File: src/rtl/gray_pkg.sv
// Shared helpers for binary/Gray conversion; pure functions, no state.
// Latency: combinational only.
// Backpressure: not applicable (no handshake).
package gray_pkg;

  localparam int GRAY_W_DEFAULT = 4;
  localparam int GRAY_W_MAX     = 32;

  // Operates on a zero-extended 32-bit value; callers truncate back to their
  // width. Zero upper bits never leak into the lower Gray bits.
  function automatic logic [GRAY_W_MAX-1:0] bin2gray(input logic [GRAY_W_MAX-1:0] b);
    return b ^ (b >> 1);
  endfunction

  // Prefix XOR from the MSB down; zero upper bits leave the result unchanged.
  function automatic logic [GRAY_W_MAX-1:0] gray2bin(input logic [GRAY_W_MAX-1:0] g);
    logic [GRAY_W_MAX-1:0] b;
    logic                  acc;
    b   = '0;
    acc = 1'b0;
    for (int i = GRAY_W_MAX - 1; i >= 0; i--) begin
      acc  = acc ^ g[i];
      b[i] = acc;
    end
    return b;
  endfunction

  function automatic logic [5:0] popcount(input logic [GRAY_W_MAX-1:0] v);
    logic [5:0] cnt;
    cnt = '0;
    for (int i = 0; i < GRAY_W_MAX; i++) begin
      cnt = cnt + {5'd0, v[i]};
    end
    return cnt;
  endfunction

endpackage

File: src/rtl/gray2bin_dec.sv
// Gray-to-binary decoder: bin[MSB] = gray[MSB], bin[i] = bin[i+1] ^ gray[i].
// Latency: combinational.
// Backpressure: none.
// Ports: gray (WIDTH) in, binary (WIDTH) out.
module gray2bin_dec #(
  parameter int WIDTH = 4
) (
  input  logic [WIDTH-1:0] gray,
  output logic [WIDTH-1:0] binary
);

  // Running XOR held in a scalar so the vector output never feeds itself.
  always_comb begin
    logic acc;
    acc    = 1'b0;
    binary = '0;
    for (int i = WIDTH - 1; i >= 0; i--) begin
      acc       = acc ^ gray[i];
      binary[i] = acc;
    end
  end

endmodule

File: src/rtl/bin_gray.sv
// Binary-to-Gray converter with a registered copy and round-trip/step checkers.
// Latency: gray is combinational; gray_q/out_valid 1 cycle; rt_err 2 cycles.
// Backpressure: none; every cycle with in_valid high is accepted.
// Ports: clk, rst_n (async, active low), binary/in_valid in;
//        gray (comb), gray_q/out_valid (registered), bin_rt (decoded gray_q),
//        rt_err/step_err (registered fault flags).
module bin_gray
  import gray_pkg::*;
#(
  parameter int WIDTH = GRAY_W_DEFAULT
) (
  input  logic             clk,
  input  logic             rst_n,
  input  logic [WIDTH-1:0] binary,
  input  logic             in_valid,
  output logic [WIDTH-1:0] gray,
  output logic [WIDTH-1:0] gray_q,
  output logic             out_valid,
  output logic [WIDTH-1:0] bin_rt,
  output logic             rt_err,
  output logic             step_err
);

  logic [WIDTH-1:0] bin_q;
  logic             prev_valid;
  logic [WIDTH-1:0] diff;
  logic             adjacent;
  logic             step_bad;

  assign gray = WIDTH'(bin2gray(32'(binary)));

  gray2bin_dec #(
    .WIDTH(WIDTH)
  ) u_dec (
    .gray  (gray_q),
    .binary(bin_rt)
  );

  // Modular difference makes all-ones <-> zero count as a unit step.
  assign diff     = binary - bin_q;
  assign adjacent = (diff == WIDTH'(1)) || (diff == {WIDTH{1'b1}});
  assign step_bad = (popcount(32'(gray ^ gray_q)) != 6'd1);

  always_ff @(posedge clk or negedge rst_n) begin
    if (!rst_n) begin
      bin_q      <= '0;
      gray_q     <= '0;
      out_valid  <= 1'b0;
      prev_valid <= 1'b0;
      rt_err     <= 1'b0;
      step_err   <= 1'b0;
    end else begin
      // Compares the currently presented gray_q against the binary it came from.
      rt_err <= out_valid && (bin_rt != bin_q);
      if (in_valid) begin
        bin_q      <= binary;
        gray_q     <= gray;
        out_valid  <= 1'b1;
        prev_valid <= 1'b1;
        step_err   <= prev_valid && adjacent && step_bad;
      end else begin
        out_valid <= 1'b0;
        step_err  <= 1'b0;
      end
    end
  end

endmodule

File: config.mk
export PLATFORM = asap7
export DESIGN_NAME = bin_gray
export DESIGN_NICKNAME = d
export VERILOG_FILES = /design/src/rtl/gray_pkg.sv /design/src/rtl/gray2bin_dec.sv /design/src/rtl/bin_gray.sv
export SDC_FILE = /design/constraint.sdc
export NUM_CORES = 1
export LEC_CHECK = 0
export ABC_AREA = 1
export BUFFER_PORTS_ARGS = -buffer_cell BUFx4_ASAP7_75t_R
export CELL_PAD_IN_SITES_DETAIL_PLACEMENT = 1
export CELL_PAD_IN_SITES_GLOBAL_PLACEMENT = 1
export CORE_UTILIZATION = 45
export CORNER = BC
export DETAILED_ROUTE_END_ITERATION = 12
export PLACE_DENSITY = 0.88
export SETUP_SLACK_MARGIN = 50.0
export SLEW_MARGIN = 25
export SYNTH_ARGS = -nofsm -noshare
export SYNTH_HDL_FRONTEND = slang
export SYNTH_SLANG_ARGS = --single-unit
File: constraint.sdc
# times in ps, capacitances in fF
create_clock -name clk -period 350 [get_ports clk]
set_clock_uncertainty 10 [all_clocks]
set_input_delay 17.5 -clock clk [delete_from_list [all_inputs] [get_ports clk]]
set_output_delay 17.5 -clock clk [all_outputs]
set_load 5 [all_outputs]
==> impl_metrics.py, run 1 <==
metrics = {
    "outcome": {
        "status": "completed",
    },
    "routing": {
        "wl_m2_microns": 79,
        "finalWirelength_microns": 242,
        "wl_m4_microns": 24,
        "routed-via-count": 851,
        "wl_m3_microns": 125,
        "drtIter0Drc": 11,
        "dr.pass1.iters": 2,
        "drc": 0,
        "post_drt_wl_per_cell_microns": 1.46,
        "antenna_left": 0,
        "vias_per_cell": 5.13,
    },
    "clocking": {
        "cts.htree.levels": 1,
        "ctsLongestPathBuffers": 2,
        "root_buffer": "BUFx2",
        "hold_buffers": 5,
        "cts_resized": 0,
        "cts.clk_slew.worst_paths_ps": 17,
        "cts_tree": "done",
        "cts_sinks": 11,
        "clkLatencyLatePin_ps": 30,
        "cts_buffers": 3,
        "cts_setup_buffers": 0,
    },
    "power": {
        "vdd_drop_max_mv": 4.68,
        "power_leakage_uw": 0.00884,
        "p_per_area_mw_per_mm2": 11800,
        "finalPower_uw": 193,
    },
    "setup_path": {
        "crit_path_cell_trace": "XOR2x2 -> XOR2x1 -> XOR2x2 -> BUFx4",
        "critPathSlowestCell": "DFFASRHQNx1",
        "path_class": "reg2out",
        "cp_num_buf_inv": 1,
        "rr_startpoint": "bin_q[0]$_DFFE_PN0P_",
        "cpMostUsedCell": "XOR2x2",
        "cp-start-kind": "flip-flop",
        "critPathMaxFanout": 5,
        "path_delay_family": "XOR/XNOR gates",
        "r2r_slack_ps": 141,
        "cp_data_arrival_time_ps": 204,
        "required_ps": 323,
        "r2r_end": "step_err$_DFF_PN0_",
        "slowest_delay_ps": 59,
        "cp-end-kind": "primary output",
        "worst_r2r_path_depth": 8,
    },
    "grt": {
        "grt_util_all_layers_pct": 6.24,
        "grt_max_degree": 17,
        "grt_remaining_overflow": 0,
        "grt_pass1_wl_microns": 396,
        "grt_pass1_vias": 885,
    },
    "final_layout": {
        "antenna_cells": 0,
        "drive_gt1_share_pct": 36.7,
        "fin_util_pct": 61.4,
        "layout.nets": 137,
        "final_common_cell": "BUFx4",
        "area_growth_pct": 31.5,
        "nFillCells": 204,
        "layoutNonFillerInstCount": 166,
        "seqCellArea_sq_um": 4.17,
        "layout_common_cells": "BUFx4, NOR2x1, INVx1",
        "multi_input_area_sq_um": 7.13,
    },
    "floorplan": {
        "start_util_pct": 46.7,
        "core_area_sq_um": 26.6,
        "die_h_microns": 7.25,
        "row_count": 19,
        "io_pins": 22,
        "chipWidth_microns": 7.25,
        "die-area_sq_um": 52.6,
    },
    "worst_hold_path": {
        "hp-start": "binary[2]",
        "hp-class": "in2reg",
        "min_to": "bin_q[2]$_DFFE_PN0P_",
        "min_path_cells": 2,
    },
    "logic_synthesis": {
        "syn_area_per_cell_sq_um": 0.134,
        "yosys-top-cells-area": "DFFASRHQNx1, XOR2x2, NOR2x1",
        "ys_seq_elements": 11,
        "synth_warnings": 1,
        "syn_area_sq_um": 12.4,
        "synth_cell_types": 17,
        "syn_inst": 93,
        "yosysSeqAreaShare_pct": 33.6,
        "yosysTopAreaCellShare_pct": 33.6,
        "synth_top_cell_by_area": "DFFASRHQNx1",
    },
    "timing": {
        "worstMarginPinSlew_ps": 53.8,
        "slew_viol_final": 0,
        "setup_viol": 0,
        "period_needed_ps": 232,
        "finalHoldViolCount": 0,
        "fmax_ghz": 4.31,
        "tns_ps": 0,
        "period_share_pct": 66.3,
        "slew_headroom_pct": 83.2,
        "rsz0062_at_grt": "false",
    },
    "job": {
        "cap_violations": 0,
    },
    "place": {
        "dp_hpwl_microns": 188,
        "port_buffers": 21,
        "gp_congestion": 0.482,
        "dp.cells": 156,
    },
}
registers in the layout, indices dropped and copies added (netlist names):
signal and count:
prev_valid 1, rt_err 1, step_err 1, gray_q 3, out_valid 1, bin_q 4
synth_stat cells:
library cell	instances
TIEHIx1	1
BUFx2	5
DFFASRHQNx1	11
XOR2x2	10
XNOR2x2	4
AO21x1	7
NAND3x1	1
FAx1	1
OR2x2	1
AOI21x1	5
NOR2x1	14
AND2x2	1
OAI21x1	3
INVx1	13
BUFx6f	1
NAND2x1	12
XOR2x1	3
kinds of logic after synthesis:
| family | Yosys count | share of synthesized area, % |
|---|---|---|
| DFF | 11 | 33.6 |
| adders and majority gates | 1 | 1.64 |
| other | 1 | 0.352 |
| buffers and inverters | 19 | 8.69 |
| xor gates and xnor gates | 17 | 22.3 |
| AOI/OAI and AO/OA | 15 | 12.4 |
| and+or+nand+nor | 29 | 21.0 |
where the power goes:
part           switching [uW]  total, uW  internal [uW]
sequential               6.93       50.0           43.1
combinational            57.5        111           53.9
clock                    16.9       32.0           15.2
total                    81.3        193            112
stage by stage:
| stage | instance area [sq um] | setup slack, ps | hold WS (ps) |
|---|---|---|---|
| 2_1_floorplan | 12.9 | 147 | -9.40 |
| 3_3_place_gp | 15.6 | 148 | 17.0 |
| 3_5_place_dp | 15.6 | 142 | 16.9 |
| 4_1_cts | 16.3 | 120 | 0.958 |
| 5_1_grt | 16.3 | 112 | 0.207 |
| 6_report | 16.3 | 118 | 0.999 |
how the worst max path moves through the flow:
stage | start | endpoint | slack [ps] | cells after the start
2_1_floorplan | gray_q[2]$_DFFE_PN0P_ | rt_err$_DFF_PN0_ | 147 | 5
3_3_place_gp | bin_q[0]$_DFFE_PN0P_ | step_err$_DFF_PN0_ | 148 | 8
3_5_place_dp | bin_q[0]$_DFFE_PN0P_ | step_err$_DFF_PN0_ | 142 | 8
4_1_cts | gray_q[2]$_DFFE_PN0P_ | bin_rt[0] | 120 | 4
5_1_grt | gray_q[2]$_DFFE_PN0P_ | bin_rt[0] | 112 | 4
6_report | gray_q[2]$_DFFE_PN0P_ | bin_rt[0] | 118 | 4
routing by layer:
layer	GRT usage, %	share of wire (%)	up-vias
M7	0	0	-
M5	2.41	5.0	0
M2	11.7	33	466
M1	-	-	327
M3	13.1	52	41
M6	0	0	0
M4	3.33	9.9	17
area by class of cell:
type                            instances  share of cell area (%)
Multi-Input combinational cell         62                    43.7
Clock buffer                            4                    1.79
Tie cell                               11                    2.95
Timing Repair Buffer                   27                    15.8
Tap cell                               38                    6.79
Sequential cell                        11                    25.5
Inverter                               13                    3.48
No activity file was read; power rests on OpenSTA's default activity.
==> run 2: changes to the inputs <==
--- a/config.mk
+++ b/config.mk
@@ -9,10 +9,10 @@
 export BUFFER_PORTS_ARGS = -buffer_cell BUFx4_ASAP7_75t_R
 export CELL_PAD_IN_SITES_DETAIL_PLACEMENT = 1
 export CELL_PAD_IN_SITES_GLOBAL_PLACEMENT = 1
-export CORE_UTILIZATION = 45
+export CORE_UTILIZATION = 38
 export CORNER = BC
 export DETAILED_ROUTE_END_ITERATION = 12
-export PLACE_DENSITY = 0.88
+export PLACE_DENSITY = 0.8
 export SETUP_SLACK_MARGIN = 50.0
 export SLEW_MARGIN = 25
 export SYNTH_ARGS = -nofsm -noshare
==> constraint.sdc (replaced) <==
# times in ps, capacitances in fF
create_clock -name clk -period 210 [get_ports clk]
set_clock_uncertainty 10 [all_clocks]
set_input_delay 10.5 -clock clk [delete_from_list [all_inputs] [get_ports clk]]
set_output_delay 10.5 -clock clk [all_outputs]
set_load 5 [all_outputs]
==> run 2 against run 1 <==
Effect of this change: combinational power is 110% higher; register-to-register slack worse by 120 ps; sequential share of layout area is 2.6 points lower; largest power group unchanged; design area is 11% higher.
==> impl_metrics.py, run 2 (synthesis gave the netlist of run 1 again) <==
metrics = {
    "outcome": {
        "status": "completed",
    },
    "setup_path": {
        "path_class": "reg2out",
        "cp-start-kind": "flip-flop",
        "worst_r2r_path_depth": 6,
        "critPathMaxFanout": 2,
        "cp_data_arrival_time_ps": 169,
        "cp-end-kind": "primary output",
        "required_ps": 190,
    },
    "floorplan": {
        "row_count": 20,
        "io_pins": 22,
        "start_util_pct": 40.6,
        "chipWidth_microns": 7.72,
        "die_h_microns": 7.72,
        "die-area_sq_um": 59.6,
        "core_area_sq_um": 30.6,
    },
    "clocking": {
        "cts_tree": "done",
        "cts_buffers": 3,
        "cts_sinks": 11,
        "clkLatencyLatePin_ps": 29,
        "cts.clk_slew.worst_paths_ps": 16,
        "ctsLongestPathBuffers": 2,
        "root_buffer": "BUFx2",
        "cts.htree.levels": 1,
    },
    "power": {
        "p_per_area_mw_per_mm2": 19800,
        "vdd_drop_max_mv": 8.51,
        "power_leakage_uw": 0.0104,
    },
    "timing": {
        "slew_viol_final": 0,
        "tns_ps": 0,
        "finalHoldViolCount": 0,
        "period_needed_ps": 189,
        "slew_headroom_pct": 85.8,
        "period_share_pct": 90.1,
        "rsz0062_at_grt": "true",
        "fmax_ghz": 5.28,
        "worstMarginPinSlew_ps": 45.6,
        "setup_viol": 0,
    },
    "grt": {
        "grt_pass1_wl_microns": 408,
        "grt_pass1_vias": 954,
        "grt_max_degree": 17,
        "grt_remaining_overflow": 0,
        "grt_util_all_layers_pct": 5.46,
    },
    "routing": {
        "vias_per_cell": 4.87,
        "routed-via-count": 905,
        "dr.pass1.iters": 2,
        "drtIter0Drc": 6,
        "drc": 0,
        "finalWirelength_microns": 248,
        "antenna_left": 0,
        "post_drt_wl_per_cell_microns": 1.33,
    },
    "place": {
        "gp_congestion": 0.496,
        "port_buffers": 21,
        "dp_hpwl_microns": 186,
    },
    "final_layout": {
        "layout.nets": 155,
        "largest_reg_flops": 4,
        "drive_gt1_share_pct": 45.9,
        "area_growth_pct": 46.5,
        "antenna_cells": 0,
        "layout_common_cells": "BUFx4, NOR2x1, BUFx2, BUFx3, NAND2x1",
        "final_common_cell": "BUFx4",
        "largestRegisters": "bin_q x4, gray_q x3",
        "fin_util_pct": 59.4,
        "regMostFlops": "bin_q",
    },
    "worst_hold_path": {
        "min_path_cells": 3,
        "hp-class": "in2reg",
    },
    "job": {
        "cap_violations": 0,
    },
}
==> run 2: cell count changes in the layout (fill, tap and decap cells not counted) <==
cell | before | now
BUFx2 | 10 | 13
INVx2 | 0 | 2
BUFx6f | 0 | 5
BUFx4 | 21 | 18
INVx1 | 13 | 11
BUFx3 | 0 | 13
==> run 2: timing repair <==
item                                    4_1_cts  5_1_grt
hold buffers                                  9        0
hold endpoints to repair                     20        0
pin swaps                                     8        5
setup buffers                                 7        5
resized for setup                             8        3
endpoints found under the setup margin        4        6
==> run 2: cell type report <==
class	count	area, sq um
timing repair buffer	45	4.36
inverter	13	0.598
sequential	11	4.17
clock buffer	4	0.292
tie	11	0.481
multi-input combinational	62	7.13
fill	242	12.4
tap	40	1.17
==> run 2: final timing paths <==
kind | start | endpoint | slack (ps)
max in group asynchronous | rst_n | gray_q[0]$_DFFE_PN0P_ | 169
setup reg to reg | bin_q[3]$_DFFE_PN0P_ | rt_err$_DFF_PN0_ | 26
hold reg to reg | out_valid$_DFF_PN0_ | rt_err$_DFF_PN0_ | 28
min in group asynchronous | rst_n | step_err$_DFF_PN0_ | 9
hold / removal | binary[0] | bin_q[0]$_DFFE_PN0P_ | 4
setup / recovery | bin_q[3]$_DFFE_PN0P_ | bin_rt[0] | 21
==> run 2: report_power, final <==
group	total (uW)	switching, uW	internal [uW]
clock	51.9	26.6	25.3
combinational	228	108	120
sequential	80.5	8.62	71.9
total	360	143	217
==> run 2: metal layers <==
layer	vias up	GRT usage [%]	wire (microns)
M1	361	-	-
M2	489	10.8	90
M3	42	11.8	126
M4	13	1.68	18
M5	0	2.22	13
M6	0	0	0
M7	-	0	0
==> run 2: stage by stage <==
stage                     power (uW)  setup slack, ps  cell area (sq um)  hold slack [ps]  cells
after floorplan                  226             7.08               12.9            -16.4    103
after detailed placement         272             12.6               15.9             9.97    161
after CTS                        348             15.0               17.7             2.92    181
after global placement           269             19.9               15.9             9.80    161
final                            360             20.7               18.2             4.26    186
after global routing             373             15.6               18.2             3.60    186
==> run 2: worst max-delay path, cell delays in order (launching register included) <==
cell and delay, ps:
DFFASRHQNx1 46, XOR2x2 31, XOR2x1 18, XOR2x2 29
BUFx6f 14
